**src/rtl/pipelined_bla_sub16.sv**
```systemverilog
// Four-stage 16-bit subtractor: each stage resolves one 4-bit borrow-lookahead slice.
// A single advance signal stalls every stage when the output is valid and not taken.
module pipelined_bla_sub16 (
  input  logic        clk,
  input  logic        rst_n,
  input  logic        in_valid,
  output logic        in_ready,
  input  logic [15:0] a,
  input  logic [15:0] b,
  input  logic        bin,
  output logic        out_valid,
  input  logic        out_ready,
  output logic [15:0] diff,
  output logic        bout,
  output logic        ovf
);

  // Returns {borrow_out, diff[3:0]}; every borrow is a flat lookahead term.
  function automatic logic [4:0] slice4(input logic [3:0] x, input logic [3:0] y,
                                        input logic c0);
    logic [3:0] g;
    logic [3:0] p;
    logic [4:0] c;
    g    = ~x & y;
    p    = ~(x ^ y);
    c[0] = c0;
    c[1] = g[0] | (p[0] & c0);
    c[2] = g[1] | (p[1] & g[0]) | (p[1] & p[0] & c0);
    c[3] = g[2] | (p[2] & g[1]) | (p[2] & p[1] & g[0]) | (p[2] & p[1] & p[0] & c0);
    c[4] = g[3] | (p[3] & g[2]) | (p[3] & p[2] & g[1]) | (p[3] & p[2] & p[1] & g[0])
         | (p[3] & p[2] & p[1] & p[0] & c0);
    return {c[4], x ^ y ^ c[3:0]};
  endfunction

  logic        adv;

  logic        s0_v_q, s0_br_q, s0_a15_q, s0_b15_q;
  logic [3:0]  s0_diff_q;
  logic [11:0] s0_a_q, s0_b_q;

  logic        s1_v_q, s1_br_q, s1_a15_q, s1_b15_q;
  logic [7:0]  s1_diff_q;
  logic [7:0]  s1_a_q, s1_b_q;

  logic        s2_v_q, s2_br_q, s2_a15_q, s2_b15_q;
  logic [11:0] s2_diff_q;
  logic [3:0]  s2_a_q, s2_b_q;

  logic        s3_v_q, s3_br_q, s3_ovf_q;
  logic [15:0] s3_diff_q;

  logic [4:0]  s0_d, s1_d, s2_d, s3_d;
  logic        s3_ovf_d;

  assign adv      = !s3_v_q | out_ready;
  assign in_ready = adv;

  assign s0_d = slice4(a[3:0], b[3:0], bin);
  assign s1_d = slice4(s0_a_q[3:0], s0_b_q[3:0], s0_br_q);
  assign s2_d = slice4(s1_a_q[3:0], s1_b_q[3:0], s1_br_q);
  assign s3_d = slice4(s2_a_q, s2_b_q, s2_br_q);

  // Sign bits travel alongside so overflow needs no operand bits from S3 inputs.
  assign s3_ovf_d = (s2_a15_q ^ s2_b15_q) & (s3_d[3] ^ s2_a15_q);

  always_ff @(posedge clk or negedge rst_n) begin
    if (!rst_n) begin
      s0_v_q    <= 1'b0;
      s0_br_q   <= 1'b0;
      s0_a15_q  <= 1'b0;
      s0_b15_q  <= 1'b0;
      s0_diff_q <= '0;
      s0_a_q    <= '0;
      s0_b_q    <= '0;
      s1_v_q    <= 1'b0;
      s1_br_q   <= 1'b0;
      s1_a15_q  <= 1'b0;
      s1_b15_q  <= 1'b0;
      s1_diff_q <= '0;
      s1_a_q    <= '0;
      s1_b_q    <= '0;
      s2_v_q    <= 1'b0;
      s2_br_q   <= 1'b0;
      s2_a15_q  <= 1'b0;
      s2_b15_q  <= 1'b0;
      s2_diff_q <= '0;
      s2_a_q    <= '0;
      s2_b_q    <= '0;
      s3_v_q    <= 1'b0;
      s3_br_q   <= 1'b0;
      s3_ovf_q  <= 1'b0;
      s3_diff_q <= '0;
    end else if (adv) begin
      s0_v_q    <= in_valid;
      s0_br_q   <= s0_d[4];
      s0_diff_q <= s0_d[3:0];
      s0_a_q    <= a[15:4];
      s0_b_q    <= b[15:4];
      s0_a15_q  <= a[15];
      s0_b15_q  <= b[15];

      s1_v_q    <= s0_v_q;
      s1_br_q   <= s1_d[4];
      s1_diff_q <= {s1_d[3:0], s0_diff_q};
      s1_a_q    <= s0_a_q[11:4];
      s1_b_q    <= s0_b_q[11:4];
      s1_a15_q  <= s0_a15_q;
      s1_b15_q  <= s0_b15_q;

      s2_v_q    <= s1_v_q;
      s2_br_q   <= s2_d[4];
      s2_diff_q <= {s2_d[3:0], s1_diff_q};
      s2_a_q    <= s1_a_q[7:4];
      s2_b_q    <= s1_b_q[7:4];
      s2_a15_q  <= s1_a15_q;
      s2_b15_q  <= s1_b15_q;

      s3_v_q    <= s2_v_q;
      s3_br_q   <= s3_d[4];
      s3_diff_q <= {s3_d[3:0], s2_diff_q};
      s3_ovf_q  <= s3_ovf_d;
    end
  end

  assign out_valid = s3_v_q;
  assign diff      = s3_diff_q;
  assign bout      = s3_br_q;
  assign ovf       = s3_ovf_q;

endmodule
```
**config.mk**
```make
export PLATFORM = asap7
export DESIGN_NAME = pipelined_bla_sub16
export DESIGN_NICKNAME = d
export VERILOG_FILES = /design/src/rtl/pipelined_bla_sub16.sv
export SDC_FILE = /design/constraint.sdc
export NUM_CORES = 1
export LEC_CHECK = 0
export ABC_AREA = 1
export ABC_CLOCK_PERIOD_IN_PS = 460
export BUFFER_PORTS_ARGS = -buffer_cell BUFx2_ASAP7_75t_R
export CAP_MARGIN = 30
export CORE_UTILIZATION = 59
export CORNER = WC
export CTS_BUF_LIST = BUFx8_ASAP7_75t_R BUFx16f_ASAP7_75t_R
export DETAILED_ROUTE_END_ITERATION = 6
export PLACE_DENSITY = 0.81
export SLEW_MARGIN = 30
export SYNTH_ARGS = -nofsm -noshare
export SYNTH_HDL_FRONTEND = slang
export SYNTH_SLANG_ARGS = --single-unit
```
**constraint.sdc**
```tcl
# times in ps, capacitances in fF
create_clock -name clk -period 460 [get_ports clk]
set_input_delay 69 -clock clk [delete_from_list [all_inputs] [get_ports clk]]
set_output_delay 69 -clock clk [all_outputs]
set_load 0.5 [all_outputs]
```
==> results.yml, run 1 <==
yosys:
  synth_top_cell_by_area: "DFFASRHQNx1"
  ys_types: 30
  synth_top_area_share_pct: 52.3
  synthCells: 459
  synth-warning-count: 1
  seq_area_frac_synth_pct: 52.3
  synth_seq_cells: 97
  synthesis.area_um2: 70.3
  yosys-top-cells-area: "DFFASRHQNx1 52%, AO21x1 9.6%, NOR2x1 9.3%, INVx1 3.5%, OAI21x1 3.5%"
  syn_area_per_cell_um2: 0.153
clock_network:
  cts_setup_buffers: 0
  root_buffer: "BUFx8"
  clk_latency_ps: 79
  cts_hold_buffers: 0
  cts-resized-gates: 0
  clockBufferDepth: 2
  htree_num_levels: 3
  cts_tree: "done"
  cts.clk_slew.worst_paths_ps: 28
  cts_inserted_buffers: 9
  clock-sinks: 97
floorplanning:
  die_area_um2: 167
  fp.coreArea_um2: 117
  start_util_pct: 59.9
  die_w_um: 12.9
  ioPinCount: 57
  die_h_um: 12.9
  fp-row-count: 40
sta:
  period_share_pct: 87.2
  max_slew_margin_pct: 42.8
  finalCriticalPeriod_ps: 401
  skew_ps: 4.84
  setup_viol: 0
  rsz0062_at_grt: "no"
  hold_viol: 0
  worst_slew_pin_slew_ps: 183
  holdWs_ps: 18.3
  fmax_ghz: 2.49
  setup_ws_ps: 58.9
  finalSetupTns_ps: 0
  slew_viol_final: 0
power_and_ir_drop:
  p_leak_nw: 688
  p_sw_mw: 0.330
  intPower_mw: 0.580
  combPwrFrac_pct: 43.5
  p_sw_share_pct: 36.2
  pwr-share-clk_pct: 14.6
  p_seq_share_pct: 41.9
  finalPower_mw: 0.911
  max-vdd-ir-drop_uv: 7360
  power.density_nw_per_um2: 11000
setup_path:
  crit_end: "in_ready"
  r2r_start: "out_valid"
  r2r_cells: 6
  cp-end-kind: "output pin"
  r2r_slack_ps: 63
  cp.required_ps: 391
  cp.arrival_ps: 332
  start_kind: "flop"
  crit_type: "flop to output pin"
  reg2reg_to: "s1_br_q"
  critical_path.max_fanout: 38
  worstSetupStartpoint: "out_valid"
cells_and_area:
  num_antenna_cells: 0
  nets: 655
  num-fill-cells: 622
  syn_to_final_growth_pct: 17.5
  finalCoreUtilization_pct: 70.4
  drive_gt1_share_pct: 19.7
  final_cells: 695
  fin_area_um2: 82.6
placement:
  placed_area_um2: 79.7
  io_buffers: 56
  gp_congestion: 0.549
  dpl_worst_slack_ps: 57.6
  place_inst: 677
  dp_hpwl_um: 793
detailed_routing:
  viasPerCell: 6.09
  detail-route-antenna-nets: 0
  first_pass_iters: 2
  drc: 0
  dr.max_layer_used: "M5"
  dr.first_iter.drc_count: 146
  m4_length_um: 97
  drt-m2-wl_um: 388
  wl_m3_um: 571
  drt-total-wl_mm: 1.09
  drt-wirelength-per-cell_um: 1.57
  vias: 4235
global_route:
  grt_pass1_vias: 4155
  grt_util_all_layers_pct: 8.52
  grt_overflow_total: 0
  grt_pass1_wl_mm: 1.86
  grt_max_degree: 91
min_path:
  hold_path_class: "primary input to flop"
  hold_start: "b[14]"
outcome:
  status: "complete, no violations"
flow_run:
  max_cap_violations: 0
final cells by class:
class	count	area, um^2	share of cell area [%]
sequential	97	36.8	44.5
multi-input combinational	279	28.6	34.7
timing repair buffer	64	5.50	6.66
tie	97	4.24	5.14
inverter	62	2.83	3.43
tap	80	2.33	2.82
clock buffer	10	1.75	2.12
clock inverter	6	0.525	0.636
flip-flops by register name (all words and copies together) (netlist names), 3 cells and up:
register	flops
diff	16
s2_diff_q	12
s0_a_q	11
s0_b_q	11
s1_diff_q	8
s1_a_q	7
s1_b_q	7
s0_diff_q	4
s2_a_q	4
s2_b_q	3
synth_stat cells:
master        n
DFFASRHQNx1  97
AO21x1       77
NOR2x1       75
INVx1        57
NAND2x1      21
OAI21x1      21
OR3x1        15
AND2x2       14
XNOR2x2      13
BUFx2        11
FAx1          8
AOI21x1       7
AOI22x1       5
BUFx3         5
OAI22x1       5
INVx2         4
XOR2x2        4
NOR3x1        3
OA21x2        3
AOI211x1      2
BUFx12f       2
BUFx4f        2
AND3x1        1
AO22x1        1
INVx4         1
NOR2x2        1
OA211x2       1
OR2x2         1
TIEHIx1       1
XNOR2x1       1
power by group through the flow:
stage | clock [mW] | sequential, mW | combinational (mW)
floorplan | 0 | 0.378 | 0.341
global placement | 0 | 0.384 | 0.383
detailed placement | 0 | 0.387 | 0.392
CTS | 0.133 | 0.382 | 0.393
global route | 0.140 | 0.387 | 0.422
finish | 0.133 | 0.382 | 0.396
critical path: stages (launching register included):
cell,delay [ps]
DFFASRHQNx1,102
NOR2x2,36
INVx5,59
BUFx2,49
cell families (layout without fill, tap and decap cells):
group / after synthesis / in the layout / synth area share (%)
AND/OR/NAND/NOR: 131 / 131 / 16.7
AO/OA/AOI/OAI: 122 / 122 / 17.6
flip-flops: 97 / 97 / 52.3
buffers and inverters: 82 / 142 / 6.85
XOR/XNOR: 18 / 18 / 4.13
adder cells (fa/ha/maj): 8 / 8 / 2.32
other: 1 / 97 / 0.0623
worst min path at each step:
stage / endpoint / slack [ps] / cells past startpoint
after floorplan: bout / 41 / 0
after global placement: out_valid / 78 / 1
after detailed placement: s2_v_q / 83 / 1
after CTS: s0_b_q[6] / 18 / 2
after global routing: s0_b_q[10] / 14 / 2
final: s0_b_q[10] / 18 / 2
routing by layer:
| metal | vias to the layer above | GRT usage [%] |
|---|---|---|
| M1 | 1640 | - |
| M2 | 2327 | 18.8 |
| M3 | 228 | 17.7 |
| M4 | 40 | 2.81 |
| M5 | 0 | 2.68 |
| M6 | 0 | 0 |
| M7 | - | 0 |
layout by cell type, fill, tap and decap left out, types with 8 or more instances in the layout:
cell / synthesis / routed
AND2x2: 14 / 14
AO21x1: 77 / 77
NAND2x1: 21 / 21
TIEHIx1: 1 / 97
OAI21x1: 21 / 21
INVx1: 57 / 58
FAx1: 8 / 8
NOR2x1: 75 / 75
BUFx2: 11 / 56
XNOR2x2: 13 / 13
BUFx8: 0 / 10
OR3x1: 15 / 15
DFFASRHQNx1: 97 / 97
(Power assumes the default switching activity.)
==> run 2: changes to the inputs <==
--- a/config.mk
+++ b/config.mk
@@ -5,7 +5,6 @@
 export SDC_FILE = /design/constraint.sdc
 export NUM_CORES = 1
 export LEC_CHECK = 0
-export ABC_AREA = 1
 export ABC_CLOCK_PERIOD_IN_PS = 460
 export BUFFER_PORTS_ARGS = -buffer_cell BUFx2_ASAP7_75t_R
 export CAP_MARGIN = 30
@@ -13,7 +12,7 @@
 export CORNER = WC
 export CTS_BUF_LIST = BUFx8_ASAP7_75t_R BUFx16f_ASAP7_75t_R
 export DETAILED_ROUTE_END_ITERATION = 6
-export PLACE_DENSITY = 0.81
+export PLACE_DENSITY = 0.82
 export SLEW_MARGIN = 30
 export SYNTH_ARGS = -nofsm -noshare
 export SYNTH_HDL_FRONTEND = slang
==> run 2 against run 1 <==
Compared with the run above:
- sequential share of layout area is 1.2 points higher
- critical endpoint unchanged
- routed wire length is 5.7% lower
- largest power group is now registers
- clock skew is 0.88 ps lower
- register-to-register slack worse by 9.9 ps
- worst hold slack better by 3.0 ps
- critical path type unchanged
- first-iteration DRC count is 19% lower
- global-route usage is 0.45 points lower
==> results.yml, run 2 <==
min_path:
  whs_path_depth: 2
  hold_path_class: "primary input to flop"
  min_to: "s0_a_q[6]"
  hold_start: "a[10]"
clock_network:
  cts_setup_buffers: 0
  root_buffer: "BUFx8"
  clk_latency_ps: 76
  cts_tree: "done"
  cts_inserted_buffers: 9
  htree_num_levels: 3
  clock-sinks: 97
  clockBufferDepth: 2
  cts.clk_slew.worst_paths_ps: 25
yosys:
  synth_compound_area_share_pct: 18.5
  synth-warning-count: 1
  yosys-top-cells-area: "DFFASRHQNx1 54%, AOI21x1 4.8%, AO21x1 4.6%, AND2x2 4.5%, OA21x2 4.5%"
  async_reset_ff_share_pct: 100
  synth_top_area_share_pct: 54.1
  synthCells: 422
  synth_seq_cells: 97
  synth_flop_cell: "DFFASRHQNx1"
  yosys.cell_count.top_type: "DFFASRHQNx1"
  seq_area_frac_synth_pct: 54.1
  synth_xor_area_share_pct: 3.30
  synth_comb_area_leader: "compound AO/OA/AOI/OAI gates"
  synth_fa_ha_area_share_pct: 3.17
  synth_simple_gate_area_share_pct: 14.8
  synthesis.area_um2: 68.0
  synth_top_cell_by_area: "DFFASRHQNx1"
  synth_common_cells: "97 x DFFASRHQNx1, 43 x INVx1, 36 x AO21x1"
  ys_types: 34
  syn_area_per_cell_um2: 0.161
setup_path:
  cp_cell_sequence: "NOR2x2, INVx6, BUFx5, BUFx2"
  start_kind: "flop"
  slowest_delay_ps: 105
  cp-end-kind: "output pin"
  reg2reg_to: "diff[14]"
  critical_path.max_fanout: 33
  crit_type: "flop to output pin"
  cp.required_ps: 391
  r2r_slack_ps: 53
  cp.arrival_ps: 372
  crit_slowest_cell: "DFFASRHQNx1"
  r2r_cells: 7
  r2r_start: "s2_b_q[0]"
power_and_ir_drop:
  max-vdd-ir-drop_uv: 4990
  p_leak_nw: 669
  power.density_nw_per_um2: 11000
global_route:
  grt_pass1_vias: 3888
  grt_max_degree: 57
  grt_pass1_wl_mm: 1.74
  grt_util_all_layers_pct: 8.07
  grt_overflow_total: 0
detailed_routing:
  drt-total-wl_mm: 1.03
  drc: 0
  dr.first_iter.drc_count: 118
  viasPerCell: 6.18
  drt-wirelength-per-cell_um: 1.57
  vias: 4055
  first_pass_iters: 3
  detail-route-antenna-nets: 0
sta:
  skew_ps: 3.96
  max_slew_margin_pct: 31.2
  setup_viol: 0
  slew_viol_final: 0
  hold_viol: 0
  period_share_pct: 95.9
  fmax_ghz: 2.27
  rsz0062_at_grt: "no"
  finalSetupTns_ps: 0
  worst_slew_pin_slew_ps: 220
  finalCriticalPeriod_ps: 441
outcome:
  status: "complete, no violations"
floorplanning:
  die_h_um: 12.7
  start_util_pct: 60.4
  fp-row-count: 39
  fp.coreArea_um2: 113
  die_w_um: 12.7
  die_area_um2: 162
  ioPinCount: 57
cells_and_area:
  finalCoreUtilization_pct: 71.4
  nets: 618
  multiInputGateArea_um2: 27.1
  regArea_um2: 36.8
  syn_to_final_growth_pct: 18.2
  num_antenna_cells: 0
  num-fill-cells: 561
  largest_reg_flops: 16
  drive_gt1_share_pct: 32.7
  mostFrequentLayoutCells: "97 x DFFASRHQNx1, 97 x TIEHIx1, 57 x BUFx2"
placement:
  io_buffers: 56
  dp_hpwl_um: 753
  gp_congestion: 0.535
flow_run:
  max_cap_violations: 0
run 2: changes by cell type in the layout (fill, tap and decap cells not counted), sizes merged, moves of 5 or more:
cell / change
AO21: -41
AOI21: +21
INV: -18
AND2: +21
OR3: -12
XNOR2: -5
BUF: +7
OAI22: -5
NAND2: +8
NOR2: -45
OA21: +27
OAI21: -18
run 2: metal layers:
metal,wire [um],GRT usage (%)
M6,0,0
M2,378,17.6
M3,538,16.7
M7,0,0
M5,37,3.08
M4,75,2.34
run 2: area by class of cell:
cell class / instances / share of cell area (%)
clock buffers: 13 / 2.83
clock inverters: 3 / 0.199
inverters: 47 / 2.81
multi-input cells: 253 / 33.7
flip-flops and latches: 97 / 45.7
well taps: 78 / 2.83
tie cells: 97 / 5.28
repair buffers: 68 / 6.64
run 2: worst max-delay path: cells and delay by family, from the launching register on:
family	cells	cell delay (ps)
simple gates	1	38
flops	1	105
buf+inv	3	149
run 2: kinds of logic (layout without fill, tap and decap cells):
group / count (synthesis) / count (layout)
xor+xnor: 14 / 14
buf+inv: 71 / 131
compound gates: 115 / 115
simple gates: 112 / 112
flops: 97 / 97
fa+ha+maj: 12 / 12
other cells: 1 / 97
run 2: through the flow:
| stage | setup WS (ps) | instance area (um^2) | cells | power, mW | hold slack (ps) |
|---|---|---|---|---|---|
| floorplan | 47.0 | 72.2 | 518 | 0.697 | 40.8 |
| global placement | 61.7 | 77.9 | 640 | 0.744 | 81.5 |
| detailed placement | 50.4 | 77.9 | 640 | 0.753 | 83.0 |
| CTS | 0.995 | 80.4 | 656 | 0.888 | 19.9 |
| global route | 4.47 | 80.4 | 656 | 0.917 | 16.6 |
| finish | 19.1 | 80.4 | 656 | 0.883 | 21.2 |
run 2: repair_timing:
item / in CTS / in global routing
hold buffers: 0 / 0
setup endpoints to repair: 0 / 1
resized for setup: 0 / 2
run 2: worst max path at each step:
stage,from,end,slack [ps],cells past startpoint
after detailed placement,s2_b_q[0],diff[14],50,7
after CTS,out_valid,in_ready,1,4
after global routing,out_valid,in_ready,4,4
final,out_valid,in_ready,19,4
after global placement,s2_b_q[0],diff[14],62,7
after floorplan,s2_a_q[0],diff[14],47,6
run 2: where the power goes:
part           leakage, nW  internal [mW]  switching (mW)  total (mW)
Combinational          380          0.203           0.162       0.365
Sequential             244          0.318          0.0628       0.381
Clock                 44.7         0.0759          0.0609       0.137
Total                  669          0.597           0.285       0.883
==> run 3: changes to the inputs <==
--- a/config.mk
+++ b/config.mk
@@ -5,14 +5,16 @@
 export SDC_FILE = /design/constraint.sdc
 export NUM_CORES = 1
 export LEC_CHECK = 0
+export ABC_AREA = 1
 export ABC_CLOCK_PERIOD_IN_PS = 460
 export BUFFER_PORTS_ARGS = -buffer_cell BUFx2_ASAP7_75t_R
 export CAP_MARGIN = 30
+export CORE_MARGIN = 2.5
 export CORE_UTILIZATION = 59
 export CORNER = WC
 export CTS_BUF_LIST = BUFx8_ASAP7_75t_R BUFx16f_ASAP7_75t_R
 export DETAILED_ROUTE_END_ITERATION = 6
-export PLACE_DENSITY = 0.82
+export PLACE_DENSITY = 0.81
 export SLEW_MARGIN = 30
 export SYNTH_ARGS = -nofsm -noshare
 export SYNTH_HDL_FRONTEND = slang
==> run 3 against run 2 <==
Compared with the run above:
- register-to-register slack better by 14 ps
- first-iteration DRC count decreased by 10%
- final cell count up 5.6%
- critical path type unchanged
- sequential power hardly changed
- worst hold slack got worse by 2.0 ps
- largest cell class unchanged
- non-clock buffer count fell by 2
- combinational power up 8.2%
- core utilization rose by 0.76 points
- total power rose by 2.1%
- setup slack improved by 42 ps
- largest power group is now combinational logic
- sequential share of layout area fell by 1.2 points
- clock-buffer cell count is 2 lower
==> results.yml, run 3 (synthesis results as in run 1) <==
clock_network:
  htree_num_levels: 3
  cts_inserted_buffers: 9
  cts_tree: "done"
  cts.clk_slew.worst_paths_ps: 28
  cts_setup_buffers: 0
  clock-sinks: 97
  root_buffer: "BUFx8"
  clockBufferDepth: 2
  clk_latency_ps: 78
  cts-resized-gates: 0
  cts_hold_buffers: 0
detailed_routing:
  wl_m3_um: 507
  drt-total-wl_mm: 1.10
  viasPerCell: 5.97
  vias: 4134
  m4_length_um: 122
  drt-wirelength-per-cell_um: 1.59
  dr.first_iter.drc_count: 106
  drt-m2-wl_um: 414
  drc: 0
  detail-route-antenna-nets: 0
  first_pass_iters: 2
floorplanning:
  die_w_um: 15.9
  fp-row-count: 39
  die_area_um2: 253
  start_util_pct: 61.5
  fp.coreArea_um2: 114
  ioPinCount: 57
  die_h_um: 15.9
setup_path:
  r2r_cells: 6
  critical_path.max_fanout: 36
  crit_type: "flop to output pin"
  reg2reg_to: "s0_br_q"
  cp.required_ps: 391
  r2r_slack_ps: 67
  worstSetupStartpoint: "out_valid"
  cp-end-kind: "output pin"
  cp.arrival_ps: 330
  start_kind: "flop"
  r2r_start: "out_valid"
  crit_end: "in_ready"
power_and_ir_drop:
  max-vdd-ir-drop_uv: 6980
  p_leak_nw: 687
  power.density_nw_per_um2: 10900
sta:
  hold_viol: 0
  worst_slew_pin_slew_ps: 195
  fmax_ghz: 2.51
  slew_viol_final: 0
  finalCriticalPeriod_ps: 399
  setup_viol: 0
  finalSetupTns_ps: 0
  skew_ps: 5.90
  rsz0062_at_grt: "no"
  period_share_pct: 86.6
  max_slew_margin_pct: 39.0
outcome:
  status: "complete, no violations"
global_route:
  grt_overflow_total: 0
  grt_pass1_vias: 3905
  grt_pass1_wl_mm: 1.81
  grt_util_all_layers_pct: 5.42
  grt_max_degree: 91
min_path:
  hold_path_class: "primary input to flop"
  whs_path_depth: 2
cells_and_area:
  syn_to_final_growth_pct: 17.4
  nets: 657
  num_antenna_cells: 0
  drive_gt1_share_pct: 19.7
  largest_reg_flops: 16
  mostFrequentLayoutCells: "97 x DFFASRHQNx1, 97 x TIEHIx1, 77 x AO21x1"
  regArea_um2: 36.8
  num-fill-cells: 597
  multiInputGateArea_um2: 28.6
  final_cells: 693
placement:
  place_inst: 677
  dp_hpwl_um: 831
  io_buffers: 56
  gp_congestion: 0.553
flow_run:
  max_cap_violations: 0
-- run 3: cell types whose count changed in the layout (fill, tap and decap cells not counted), sizes merged, moves of 18 or more --
cell,previous run,this run
AO21,36,77
OAI21,3,21
AND2,35,14
AOI21,28,7
NOR2,31,76
OA21,30,3
-- run 3: worst max-delay path, stage by stage, from the launching register on --
cell and delay (ps):
DFFASRHQNx1 100, NOR2x2 36, INVx5 52, BUFx2 51
-- run 3: layout make-up --
cell class	count	share of cell area, %
clock buffer	11	2.33
inverter	62	3.43
tap	78	2.76
sequential	97	44.6
timing repair buffer	66	6.79
multi-input combinational	279	34.7
clock inverter	3	0.265
tie	97	5.14
-- run 3: per-stage QoR --
step	hold slack [ps]	util (%)	power (mW)	instance area, um^2	setup slack [ps]
after floorplan	40.8	-	0.719	74.5	93.7
after global placement	78.9	69.7	0.769	79.7	83.2
after detailed placement	80.1	69.7	0.778	79.7	74.7
after CTS	19.1	71.6	0.903	81.9	64.1
after global routing	15.4	72.2	0.942	82.5	49.8
final	19.3	72.2	0.902	82.5	61.4
-- run 3: how the worst min path moves through the flow --
stage | startpoint | endpoint | slack [ps]
detailed placement | s2_v_q | out_valid | 80
global placement | s2_v_q | out_valid | 79
finish | a[14] | s0_a_q[10] | 19
CTS | a[7] | s0_a_q[3] | 19
floorplan | rst_n | bout | 41
global route | a[14] | s0_a_q[10] | 15
-- run 3: power by group --
| part | internal (mW) | switching, mW |
|---|---|---|
| logic | 0.201 | 0.194 |
| registers | 0.316 | 0.0646 |
| clock network | 0.0654 | 0.0608 |
| total | 0.583 | 0.319 |
-- run 3: per-layer routing --
metal	vias to the layer above	part of all wire, %	track usage [%]
M7	-	0	0
M6	0	0	0
M5	0	5.3	2.31
M4	41	11	2.32
M3	206	46	9.93
M2	2245	38	12.2
M1	1642	-	-
